$ cat config.mk
export PLATFORM = ihp-sg13g2
export DESIGN_NAME = fetch_prefetch_buffer_flat
export DESIGN_NICKNAME = d
export VERILOG_FILES = /design/src/rtl/fetch_prefetch_buffer_if.sv /design/src/rtl/fetch_prefetch_buffer.sv /design/src/flat_wrapper.sv
export SDC_FILE = /design/constraint.sdc
export NUM_CORES = 1
export LEC_CHECK = 0
export ABC_AREA = 1
export BUFFER_PORTS_ARGS = -buffer_cell sg13g2_buf_2
export CORE_UTILIZATION = 35
export DETAILED_ROUTE_END_ITERATION = 6
export PLACE_DENSITY = 0.51
export SLEW_MARGIN = 30
export SYNTH_ARGS = -nofsm -noshare
export SYNTH_HDL_FRONTEND = slang
export SYNTH_SLANG_ARGS = --single-unit
$ cat constraint.sdc
create_clock -name clk -period 2.5 [get_ports clk]
set_clock_uncertainty 0.05 [all_clocks]
set_input_delay 0.125 -clock clk [delete_from_list [all_inputs] [get_ports clk]]
set_output_delay 0.125 -clock clk [all_outputs]
set_load 0.01 [all_outputs]
$ cat src/rtl/fetch_prefetch_buffer_if.sv
// Bundle between the prefetch buffer, its fetch-stage consumer and instruction memory.
//
// Handshakes:
//   Fetch side  - ValidF is the producer's valid and Pop is the consumer's ready;
//                 the head entry moves only in a cycle where ValidF && Pop.
//   Memory side - ImemReq/ImemAddr are held stable from the first request cycle
//                 until the cycle ImemAck=1; ImemRData is meaningful only then,
//                 and ImemAck is ignored whenever ImemReq=0.
interface fetch_prefetch_buffer_if;
  logic        Redirect;
  logic [31:0] RedirectPC;
  logic        Pop;
  logic [31:0] InstrF;
  logic [31:0] PCF;
  logic        ValidF;
  logic        ImemReq;
  logic [31:0] ImemAddr;
  logic        ImemAck;
  logic [31:0] ImemRData;

  // Buffer side
  modport master (
    input  Redirect, RedirectPC, Pop, ImemAck, ImemRData,
    output InstrF, PCF, ValidF, ImemReq, ImemAddr
  );

  // Environment side (branch logic, fetch stage, instruction memory)
  modport slave (
    output Redirect, RedirectPC, Pop, ImemAck, ImemRData,
    input  InstrF, PCF, ValidF, ImemReq, ImemAddr
  );
endinterface

$ cat src/rtl/fetch_prefetch_buffer.sv
// Instruction prefetch buffer: sequential imem reads with one request in flight,
// {pc, instr} FIFO feeding the fetch stage, flush-and-restart on redirect.
module fetch_prefetch_buffer #(
  parameter int unsigned DEPTH    = 4,
  parameter logic [31:0] RESET_PC = 32'h0000_0000
) (
  input  logic                     clk,
  input  logic                     reset,
  fetch_prefetch_buffer_if.master  bus,
  output logic [1:0]               fsm_state
);

  localparam int unsigned PW = $clog2(DEPTH);
  localparam int unsigned CW = PW + 1;
  localparam logic [CW-1:0] DEPTH_C = CW'(DEPTH);

  typedef enum logic [1:0] {
    S_IDLE    = 2'd0,
    S_WAIT    = 2'd1,
    S_DISCARD = 2'd2
  } state_t;

  state_t        state;
  logic [31:0]   fetch_pc;
  logic [31:0]   req_addr;
  logic [PW-1:0] rd_ptr;
  logic [PW-1:0] wr_ptr;
  logic [CW-1:0] count;
  logic [63:0]   mem [DEPTH];

  logic issue;
  logic push;
  logic pop;
  logic valid;

  // A new request is only started with room in the FIFO, so its response can
  // always be pushed even if nothing is popped meanwhile.
  assign issue = !reset && (state == S_IDLE) && (count < DEPTH_C) && !bus.Redirect;

  assign bus.ImemReq  = issue || (!reset && (state != S_IDLE));
  assign bus.ImemAddr = (state == S_IDLE) ? fetch_pc : req_addr;

  // Responses in DISCARD and any response in a redirect cycle are dropped.
  assign push = !reset && !bus.Redirect && bus.ImemAck &&
                (issue || (state == S_WAIT));

  assign valid = !reset && (count != '0);
  assign pop   = !reset && !bus.Redirect && bus.Pop && valid;

  assign bus.ValidF = valid;
  assign bus.PCF    = valid ? mem[rd_ptr][63:32] : '0;
  assign bus.InstrF = valid ? mem[rd_ptr][31:0]  : '0;
  assign fsm_state  = state;

  // FIFO storage: the pushed PC is whatever address is on the bus this cycle.
  always_ff @(posedge clk) begin
    if (push) begin
      mem[wr_ptr] <= {bus.ImemAddr, bus.ImemRData};
    end
  end

  // Fetch FSM, fetch PC and FIFO bookkeeping; redirect overrides push and pop.
  always_ff @(posedge clk) begin
    if (reset) begin
      state    <= S_IDLE;
      fetch_pc <= RESET_PC;
      req_addr <= RESET_PC;
      rd_ptr   <= '0;
      wr_ptr   <= '0;
      count    <= '0;
    end else if (bus.Redirect) begin
      fetch_pc <= {bus.RedirectPC[31:2], 2'b00};
      rd_ptr   <= '0;
      wr_ptr   <= '0;
      count    <= '0;
      // A request still waiting for its ack must be drained before restarting.
      if ((state != S_IDLE) && !bus.ImemAck) begin
        state <= S_DISCARD;
      end else begin
        state <= S_IDLE;
      end
    end else begin
      case (state)
        S_IDLE: begin
          if (issue) begin
            req_addr <= fetch_pc;
            if (bus.ImemAck) begin
              fetch_pc <= fetch_pc + 32'd4;
            end else begin
              state <= S_WAIT;
            end
          end
        end
        S_WAIT: begin
          if (bus.ImemAck) begin
            fetch_pc <= req_addr + 32'd4;
            state    <= S_IDLE;
          end
        end
        S_DISCARD: begin
          if (bus.ImemAck) begin
            state <= S_IDLE;
          end
        end
        default: state <= S_IDLE;
      endcase

      if (push) begin
        wr_ptr <= wr_ptr + PW'(1);
      end
      if (pop) begin
        rd_ptr <= rd_ptr + PW'(1);
      end
      case ({push, pop})
        2'b10:   count <= count + CW'(1);
        2'b01:   count <= count - CW'(1);
        default: count <= count;
      endcase
    end
  end

endmodule
$ cat src/flat_wrapper.sv
// flat-port wrapper written by rule: the top's interface ports become plain ports
module fetch_prefetch_buffer_flat 
#(
  parameter int unsigned DEPTH    = 4,
  parameter logic [31:0] RESET_PC = 32'h0000_0000
)
  (clk, reset, fsm_state, bus_Redirect, bus_RedirectPC, bus_Pop, bus_ImemAck, bus_ImemRData, bus_InstrF, bus_PCF, bus_ValidF, bus_ImemReq, bus_ImemAddr);
  fetch_prefetch_buffer_if bus_i ();
  input  logic clk;
  input  logic reset;
  output logic [1:0] fsm_state;
  input wire logic [$bits(bus_i.Redirect)-1:0] bus_Redirect;
  input wire logic [$bits(bus_i.RedirectPC)-1:0] bus_RedirectPC;
  input wire logic [$bits(bus_i.Pop)-1:0] bus_Pop;
  input wire logic [$bits(bus_i.ImemAck)-1:0] bus_ImemAck;
  input wire logic [$bits(bus_i.ImemRData)-1:0] bus_ImemRData;
  output wire logic [$bits(bus_i.InstrF)-1:0] bus_InstrF;
  output wire logic [$bits(bus_i.PCF)-1:0] bus_PCF;
  output wire logic [$bits(bus_i.ValidF)-1:0] bus_ValidF;
  output wire logic [$bits(bus_i.ImemReq)-1:0] bus_ImemReq;
  output wire logic [$bits(bus_i.ImemAddr)-1:0] bus_ImemAddr;
  assign bus_i.Redirect = bus_Redirect;
  assign bus_i.RedirectPC = bus_RedirectPC;
  assign bus_i.Pop = bus_Pop;
  assign bus_i.ImemAck = bus_ImemAck;
  assign bus_i.ImemRData = bus_ImemRData;
  assign bus_InstrF = bus_i.InstrF;
  assign bus_PCF = bus_i.PCF;
  assign bus_ValidF = bus_i.ValidF;
  assign bus_ImemReq = bus_i.ImemReq;
  assign bus_ImemAddr = bus_i.ImemAddr;
  fetch_prefetch_buffer #(.DEPTH(DEPTH), .RESET_PC(RESET_PC)) u_core (.clk(clk), .reset(reset), .bus(bus_i), .fsm_state(fsm_state));
endmodule
==> impl_metrics.yaml, run 1 <==
clock_network:
  clock-root-buffer: "buf_16"
  cts_tree: "done"
  insertion_delay_ns: 0.28
  numCtsBuffers: 51
  htree_num_levels: 3
  path_clk_slew_ns: 0.02
  cts_buffer_depth: 3
  cts.sinks: 331
sta:
  timing.final.crit_period_ns: 2.432
  post-route-period-util: 0.9727
  rsz0062_at_grt: "true"
  tightest_slew_ns: 0.4462
  drv_fanout: 0
  finalMaxSlewViolations: 0
  hold-worst-slack_ns: 0.04955
  timing.final.ws_setup_ns: 0.06831
  finalSetupViolCount: 0
  relSlewSlack: 0.8220
  finalHoldViolCount: 0
  fmax_ghz: 0.4112
finish:
  fin_util: 0.4527
  register_area_um2: 16220
  multiInputGateArea_um2: 11220
  fillers: 5157
  nets: 2755
  n_antenna_cell: 0
  drive_above_1_share: 0.1033
  stdcell_count: 2691
  syn_to_final_growth_pct: 26.97
  final_area_um2: 37890
power_and_ir_drop:
  internal_power_uw: 11810
  p_clk_frac: 0.345
  combPwrFrac: 0.105
  p_per_area_nw_per_um2: 385.6
  switching_share: 0.1911
  ir_worst_vdd_mv: 6.025
  seqPwrFrac: 0.550
  p_leak_uw: 3.042
  p_sw_uw: 2791
route:
  wl_per_cell_um: 22.95
  via_per_inst: 5.276
  drt-pass1-iter-count: 4
  drt-initial-drc-count: 457
  totalWireLength_um: 61770
  antenna_left: 0
  remaining_drc_errors: 0
  vias: 14200
setup_path:
  crit_path_start_kind: "flop"
  path_max_fanout: 5
  path_cells: "inv_4 -> nand2_2 -> buf_2 -> nand2_2 -> nand2_2 -> nand2_2 -> nor3_2 -> nand4_1 -> nor3_2 -> nand4_1 -> buf_2 -> nor3_2 -> nand4_1 -> nor3_2 -> buf_8 -> buf_1 -> xnor2_1 -> a21o_1 -> a21oi_1"
  crit_arrival_ns: 2.53
  critical_path.top_delay_family: "simple AND/OR/NAND/NOR gates"
  critPathCaptureType: "flop"
  required_ns: 2.60
  path_buf_inv: 5
  cp_slowest_cell: "nand4_1"
  worstSetupPathType: "reg2reg"
  cpPeakStageDelay_ns: 0.22
die:
  ios: 169
  num_rows: 76
  die_x_um: 327.0
  tap_cells: 0
  dieArea_um2: 106900
  start_util: 0.3565
  die_h_um: 327.0
  coreArea_um2: 83700
global_route:
  grt_pass1_vias: 14940
  grt_max_degree: 9
  track_usage: 0.07476
  antenna_found_initial: 0
  grt_pass1_wl_um: 96390
  grt_overflow: 0
synthesis:
  syn_avg_cell_area_um2: 14.98
  ys_ff_latch: 331
  synthDistinctLibCells: 28
  yosysWarnings: 1
  synth_cells: 1992
  ys_seq_area_frac: 0.5434
  synth_area_um2: 29840
placed_design:
  place.gp.congestion: 0.4952
  dpl_cell_area_um2: 34470
  port_buffers: 166
  dpl.hpwl_um: 48160
  pre_cts_slack_ns: -0.01403
  dp_cells: 2576
outcome:
  outcome: "finished, final reports clean"
min_path:
  hold_class: "in2reg"
run:
  drv_cap: 0
## timing repair
| item | 4_1_cts | 5_1_grt |
|---|---|---|
| endpoints found under the hold margin | 90 | 0 |
| pin swaps | 1 | 10 |
| setup buffers | 2 | 18 |
| endpoints found under the setup margin | 4 | 10 |
| resized for setup | 0 | 8 |
| hold buffers | 37 | 0 |
## area by class of cell
cell class              count  share of cell area
multi-input cells        1284              0.2962
tie cells                 331             0.06340
inverters                 227             0.03275
flip-flops and latches    331              0.4281
clock buffers              58             0.06943
repair buffers            460              0.1102
## placed cells by master, fill, tap and decap left out, types with 3 or more instances in the layout
master / synthesis / final
o21ai_1: 375 / 375
a221oi_1: 9 / 9
buf_16: 0 / 58
buf_8: 2 / 6
a21o_1: 14 / 14
nor2b_1: 4 / 3
tiehi: 1 / 331
nand2_1: 256 / 255
nor3_1: 4 / 4
nand3_1: 45 / 45
dlygate4sd3_1: 0 / 37
xor2_1: 4 / 4
inv_1: 226 / 226
nand4_1: 4 / 4
nand2b_1: 71 / 71
buf_2: 22 / 190
xnor2_1: 12 / 12
buf_4: 2 / 8
a21oi_1: 345 / 344
dfrbpq_1: 331 / 329
nand2_2: 5 / 6
buf_1: 123 / 219
nor2_1: 124 / 124
nor3_2: 4 / 4
## state kept, by name (all words and copies together), names as in the netlist, named ones only
name              flops
u_core.mem          256
u_core.fetch_pc      32
u_core.wr_ptr         2
u_core.fsm_state      2
u_core.req_addr      32
u_core.rd_ptr         2
u_core.count          3
## Yosys cell counts, drive strengths merged
cell / number / area share
tiehi: 1 / 0.00024
nand3: 45 / 0.014
dfrbpq: 331 / 0.54
nand2b: 71 / 0.022
xnor2: 12 / 0.0058
o21ai: 375 / 0.11
nand4: 4 / 0.0015
nor2: 124 / 0.030
nor2b: 4 / 0.0012
buf: 149 / 0.039
inv: 227 / 0.042
xor2: 4 / 0.0019
a22oi: 1 / 0.00036
a21oi: 346 / 0.11
and2: 2 / 0.00061
nor3: 8 / 0.0034
nand2: 261 / 0.064
nor4: 2 / 0.00073
a221oi: 9 / 0.0044
a21o: 14 / 0.0060
nand3b: 2 / 0.00085
## cells by family after synthesis
group | after synthesis | share of synthesized area
buffers and inverters | 376 | 0.08074
AO/OA/AOI/OAI | 745 | 0.2301
other | 1 | 0.0002432
AND/OR/NAND/NOR | 523 | 0.1378
XOR/XNOR | 16 | 0.007783
flip-flops | 331 | 0.5434
## power groups by stage
stage / logic [uW] / registers [uW] / clock network [uW]
floorplan: 1010 / 8040 / 0
global placement: 1480 / 8080 / 0
detailed placement: 1490 / 8090 / 0
CTS: 1540 / 8030 / 5130
global route: 1760 / 8070 / 5340
finish: 1540 / 8030 / 5040
## worst min-delay path, cell delays in order
cell and delay [ns]:
buf_2 0.06, inv_1 0.08, a21oi_1 0.07
## worst paths after layout
path | endpoint | start | depth (start not counted) | slack, ns
worst max-delay path | u_core.fetch_pc[27] | u_core.fsm_state[1] | 19 | 0.07
worst min-delay path | u_core.mem[1][31] | bus_ImemRData[31] | 3 | 0.05
worst max register to register | u_core.fetch_pc[27] | u_core.fsm_state[1] | 19 | 0.07
worst min register to register | u_core.mem[0][30] | u_core.mem[0][30] | 2 | 0.24
## routing by layer
| layer | track usage | wire length, um | vias up |
|---|---|---|---|
| Metal5 | 0 | 0 | - |
| Metal4 | 0 | 353 | 0 |
| Metal3 | 0.1338 | 30090 | 76 |
| Metal2 | 0.1676 | 31320 | 6242 |
| Metal1 | - | - | 7879 |
## stage by stage
stage / TNS, ns / power, uW
after floorplan: 0 / 9045
after global placement: 0 / 9555
after detailed placement: -0.03414 / 9583
after CTS: 0 / 14700
after global routing: -0.5903 / 15160
final: 0 / 14610
(Power assumes the default switching activity.)
==> run 2: changes to the inputs <==
Settings changed: MAX_ROUTING_LAYER from default to Metal4, PLACE_DENSITY 0.51 to default, PLACE_DENSITY_LB_ADDON from default to 0.25.
==> run 2 against run 1 <==
  * Largest power group unchanged
  * Power barely moved
  * Core utilization is 0.39 points lower
  * Clock power hardly changed
  * Cell count fell by 0.82%
  * Sequential power barely moved
  * Critical path type unchanged
  * Critical path depth is 1 lower
  * Via count grew 0.56%
==> impl_metrics.yaml, run 2 (synthesis results as in run 1) <==
outcome:
  outcome: "finished, final reports clean"
setup_path:
  required_ns: 2.60
  path_max_fanout: 8
  worstSetupPathType: "reg2reg"
  crit_arrival_ns: 2.55
  crit_path_start_kind: "flop"
  critPathCaptureType: "flop"
route:
  wl_metal2_um: 32040
  vias: 14280
  dr_wl_metal4_um: 658
  totalWireLength_um: 61900
  antenna_left: 0
  drt-pass1-iter-count: 4
  metal3WireLength_um: 29200
  wl_per_cell_um: 23.19
  via_per_inst: 5.349
  remaining_drc_errors: 0
  drt-initial-drc-count: 532
finish:
  fillers: 5175
  top_register: "u_core.mem"
  n_antenna_cell: 0
  drive_above_1_share: 0.09816
  mostFrequentLayoutCell: "o21ai_1"
  final_cell_mix: "375 x o21ai_1, 344 x a21oi_1, 331 x tiehi"
  final_area_um2: 37570
  largest_reg_flops: 256
  reg_top3: "u_core.mem (256), u_core.fetch_pc (32), u_core.req_addr (32)"
  syn_to_final_growth_pct: 25.88
  fin_util: 0.4488
  nets: 2733
sta:
  drv_fanout: 0
  finalSetupViolCount: 0
  hold-worst-slack_ns: 0.03946
  timing.final.ws_setup_ns: 0.05040
  finalMaxSlewViolations: 0
  timing.final.crit_period_ns: 2.450
  tightest_slew_ns: 0.4367
  rsz0062_at_grt: "true"
  fmax_ghz: 0.4082
  relSlewSlack: 0.8258
  finalHoldViolCount: 0
  post-route-period-util: 0.9798
die:
  dieArea_um2: 106900
  tap_cells: 0
  start_util: 0.3565
  coreArea_um2: 83700
  die_h_um: 327.0
  ios: 169
  die_x_um: 327.0
  num_rows: 76
placed_design:
  dpl_cell_area_um2: 34360
  pre_cts_slack_ns: 0.02230
  port_buffers: 166
  dpl.hpwl_um: 48180
  place.gp.congestion: 0.6142
clock_network:
  cts_tree: "done"
  cts.sinks: 331
  cts_buffer_depth: 3
  numCtsBuffers: 51
  htree_num_levels: 3
  path_clk_slew_ns: 0.03
  clock-root-buffer: "buf_16"
  insertion_delay_ns: 0.28
global_route:
  grt_pass1_vias: 14900
  grt_overflow: 0
  antenna_found_initial: 0
  grt_pass1_wl_um: 96500
  track_usage: 0.1031
  grt_max_degree: 9
power_and_ir_drop:
  ir_worst_vdd_mv: 5.518
  p_leak_uw: 3.058
  p_per_area_nw_per_um2: 389.2
min_path:
  hold_class: "in2reg"
run:
  drv_cap: 0
## run 2: final timing paths
kind / startpoint / end / slack (ns) / depth (start not counted)
worst max-delay path: u_core.fsm_state[1] / u_core.fetch_pc[29] / 0.05 / 18
worst min-delay path: bus_ImemRData[27] / u_core.mem[3][27] / 0.04 / 3
worst max register to register: u_core.fsm_state[1] / u_core.fetch_pc[29] / 0.05 / 18
worst min register to register: u_core.mem[0][22] / u_core.mem[0][22] / 0.23 / 2
## run 2: critical path: stages (launching register included)
cell and delay (ns):
dfrbpq_2 0.20, inv_4 0.04, nand2_2 0.10, buf_8 0.12
buf_4 0.09, nand2_1 0.04, o21ai_1 0.07, inv_1 0.04
nand4_1 0.18, nor3_2 0.15, nand4_1 0.18, nor3_2 0.21
nand4_1 0.21, nor3_2 0.15, buf_8 0.11, nand2_2 0.06
o21ai_1 0.11, nand3_1 0.13, a21oi_2 0.08
## run 2: what timing repair did
item / in CTS / in global routing
gates resized for setup: 0 / 6
setup endpoints to repair: 0 / 7
endpoints found under the hold margin: 62 / 1
setup buffers: 0 / 18
hold buffers: 24 / 1
## run 2: cell type report
type	count	area, um^2	share of cell area
flip-flops and latches	331	16220	0.4318
multi-input cells	1284	11220	0.2987
repair buffers	438	3850	0.1025
clock buffers	58	2631	0.07003
tie cells	331	2402	0.06395
inverters	227	1241	0.03304
## run 2: where the power goes
group / switching, uW / internal [uW] / total [uW]
clock: 1680 / 3370 / 5050
combinational: 958 / 575 / 1530
sequential: 175 / 7860 / 8040
total: 2810 / 11800 / 14600
## run 2: per-stage QoR
stage          setup TNS [ns]  total power, uW  cells
2_1_floorplan               0             9045   2322
3_3_place_gp                0             9547   2568
3_5_place_dp                0             9579   2568
4_1_cts                     0            14670   2650
5_1_grt               -0.3610            15130   2669
6_report                    0            14620   2669
## run 2: per-layer routing
metal / vias up / global-route usage / part of all wire
Metal3: 129 / 0.1301 / 0.47
Metal2: 6312 / 0.1721 / 0.52
Metal4: 0 / 0 / 0.011
Metal1: 7836 / - / -
Metal5: - / - / 0
==> run 3: changes to the inputs <==
Settings changed: ABC_AREA 1 to default.
==> run 3 against run 2 <==
  * Register-to-register slack improved by 0.39 ns
  * Largest power group unchanged
  * Count of clock-buffer cells in the layout unchanged
  * Clock power is essentially flat
  * Area after synthesis rose by 0.31%
  * Global-route usage about the same
  * Sequential cell count unchanged
  * Combinational power fell by 36%
  * Highest routed layer unchanged
  * Via count is 15% lower
==> impl_metrics.yaml, run 3 <==
outcome:
  outcome: "finished, final reports clean"
setup_path:
  path_buf_inv: 5
  reg2reg_from: "u_core.count[2]"
  r2r_slack_ns: 0.44
  required_ns: 2.60
  rr_endpoint: "u_core.mem[0][45]"
  worstSetupPathType: "in2reg"
  cpPeakStageDelay_ns: 0.39
  critPathCaptureType: "flop"
  crit_path_start_kind: "primary input"
  worstRegToRegCells: 10
  path_cells: "dlygate4sd3_1 -> buf_2 -> nor3_1 -> nor2_1 -> nor2b_1 -> nand2_2 -> nor3_1 -> buf_4 -> buf_2 -> buf_1 -> nor2_1 -> a21oi_1"
  cp_slowest_cell: "dlygate4sd3_1"
  crit_arrival_ns: 2.30
  path_max_fanout: 8
  critical_path.top_delay_family: "buffers and inverters"
min_path:
  holdPathEnd: "u_core.fetch_pc[9]"
  hold_depth: 3
  hp-start: "bus_RedirectPC[9]"
  hold_class: "in2reg"
route:
  totalWireLength_um: 61200
  wl_per_cell_um: 28.44
  drt-pass1-iter-count: 5
  via_per_inst: 5.663
  vias: 12190
  drt-initial-drc-count: 492
  remaining_drc_errors: 0
  antenna_left: 0
global_route:
  antenna_found_initial: 0
  grt_overflow: 0
  track_usage: 0.1028
  grt_pass1_wl_um: 94280
  grt_pass1_vias: 13380
  grt_max_degree: 9
sta:
  finalHoldViolCount: 0
  fmax_ghz: 0.4535
  timing.final.ws_setup_ns: 0.2949
  rsz0062_at_grt: "false"
  drv_fanout: 0
  tightest_slew_ns: 0.5645
  finalMaxSlewViolations: 0
  setup_tns_ns: 0
  post-route-period-util: 0.8820
  finalSetupViolCount: 0
  timing.final.crit_period_ns: 2.205
  relSlewSlack: 0.7749
die:
  die_h_um: 327.4
  die_x_um: 327.4
  num_rows: 76
  dieArea_um2: 107200
  coreArea_um2: 83840
  start_util: 0.3570
  ios: 169
  tap_cells: 0
clock_network:
  htree_num_levels: 3
  insertion_delay_ns: 0.28
  cts_setup_buffers: 0
  numCtsBuffers: 51
  clock-root-buffer: "buf_16"
  path_clk_slew_ns: 0.03
  cts_buffer_depth: 3
  cts.sinks: 331
  cts_tree: "done"
power_and_ir_drop:
  p_leak_uw: 3.118
  p_sw_uw: 2267
  p_clk_frac: 0.366
  seqPwrFrac: 0.563
  ir_worst_vdd_mv: 9.041
  combPwrFrac: 0.071
  internal_power_uw: 11540
  switching_share: 0.1642
  p_per_area_nw_per_um2: 369.1
synthesis:
  yosys-top-cells-count: "331 x dfrbpq_1, 202 x nand2_1, 153 x mux2_1, 136 x o21ai_1, 114 x a21oi_1"
  syn_avg_cell_area_um2: 19.92
  yosysWarnings: 1
  synth_top_cell_by_area: "dfrbpq_1"
  yosysMostFrequentCell: "dfrbpq_1"
  ys_seq_area_frac: 0.5417
  synth_top_area_frac: 0.5417
  synth_area_leaders: "dfrbpq_1 54%, mux2_1 9.3%, mux4_1 8.1%"
  synth_area_um2: 29930
  synth_cells: 1503
  ys_ff_latch: 331
  synthDistinctLibCells: 36
  synth_flop_cell: "dfrbpq_1"
run:
  drv_cap: 0
finish:
  final_area_um2: 37400
  top_register: "u_core.mem"
  syn_to_final_growth_pct: 24.95
  final_cell_mix: "331 x dfrbpq_1, 331 x tiehi, 202 x nand2_1"
  largest_reg_flops: 256
  reg_top3: "u_core.mem (256), u_core.fetch_pc (32), u_core.req_addr (32)"
  n_antenna_cell: 0
  drive_above_1_share: 0.1162
  nets: 2216
placed_design:
  dpl.hpwl_um: 47320
  port_buffers: 166
  place.gp.congestion: 0.6316
  dpl_cell_area_um2: 33840
  pre_cts_slack_ns: 0.4109
-- run 3: cell type report --
cell class,instances,area [um^2]
fill,4934,46440
sequential,331,16220
multi-input combinational,1000,12240
timing repair buffer,387,3674
clock buffer,58,2631
tie,331,2402
inverter,45,244.9
-- run 3: routing by layer --
metal,wire length [um],up-vias,GRT usage
Metal1,-,6500,-
Metal2,31150,5586,0.1699
Metal3,29650,101,0.1309
Metal4,397,0,0.0001981
Metal5,0,-,-
-- run 3: worst min-delay path, cell delays in order --
cell and delay, ns:
buf_2 0.07, a22oi_1 0.08, a21oi_1 0.07
-- run 3: how the worst max path moves through the flow --
stage / startpoint / to / slack [ns] / depth (start not counted)
floorplan: u_core.fsm_state[0] / u_core.fetch_pc[21] / 0.86 / 10
global placement: reset / u_core.mem[0][43] / 0.53 / 11
detailed placement: reset / u_core.mem[0][43] / 0.41 / 11
CTS: reset / bus_PCF[24] / 0.17 / 8
global route: u_core.fsm_state[0] / bus_ImemAddr[24] / 0.02 / 9
finish: reset / u_core.mem[0][45] / 0.29 / 12
-- run 3: stage by stage --
step	utilization	hold slack [ns]	power, uW	std cells
detailed placement	0.4037	0.2216	8763	2037
CTS	0.4461	0.01094	13880	2152
global placement	0.4037	0.2138	8745	2037
floorplan	-	0.1331	8446	1833
global route	0.4461	0.03936	14220	2152
finish	0.4461	0.05806	13810	2152
-- run 3: cell families (layout without fill, tap and decap cells) --
family,after synthesis,after routing,synth area share
mux,218,218,0.1749
other cells,1,331,0.0002425
simple gates,468,468,0.1287
buf+inv,171,490,0.04928
compound gates,285,285,0.09109
xor+xnor,29,29,0.01406
flops,331,331,0.5417
-- run 3: power groups by stage --
stage          Clock, uW  Sequential (uW)  Combinational (uW)
4_1_cts             5110             7780                 994
3_3_place_gp           0             7820                 921
3_5_place_dp           0             7830                 931
2_1_floorplan          0             7770                 673
5_1_grt             5320             7800                1090
6_report            5050             7780                 983
-- run 3: what timing repair did --
| action | 4_1_cts | 5_1_grt |
|---|---|---|
| resized for setup | 0 | 0 |
| hold buffers | 57 | 0 |
| hold endpoints to repair | 153 | 0 |
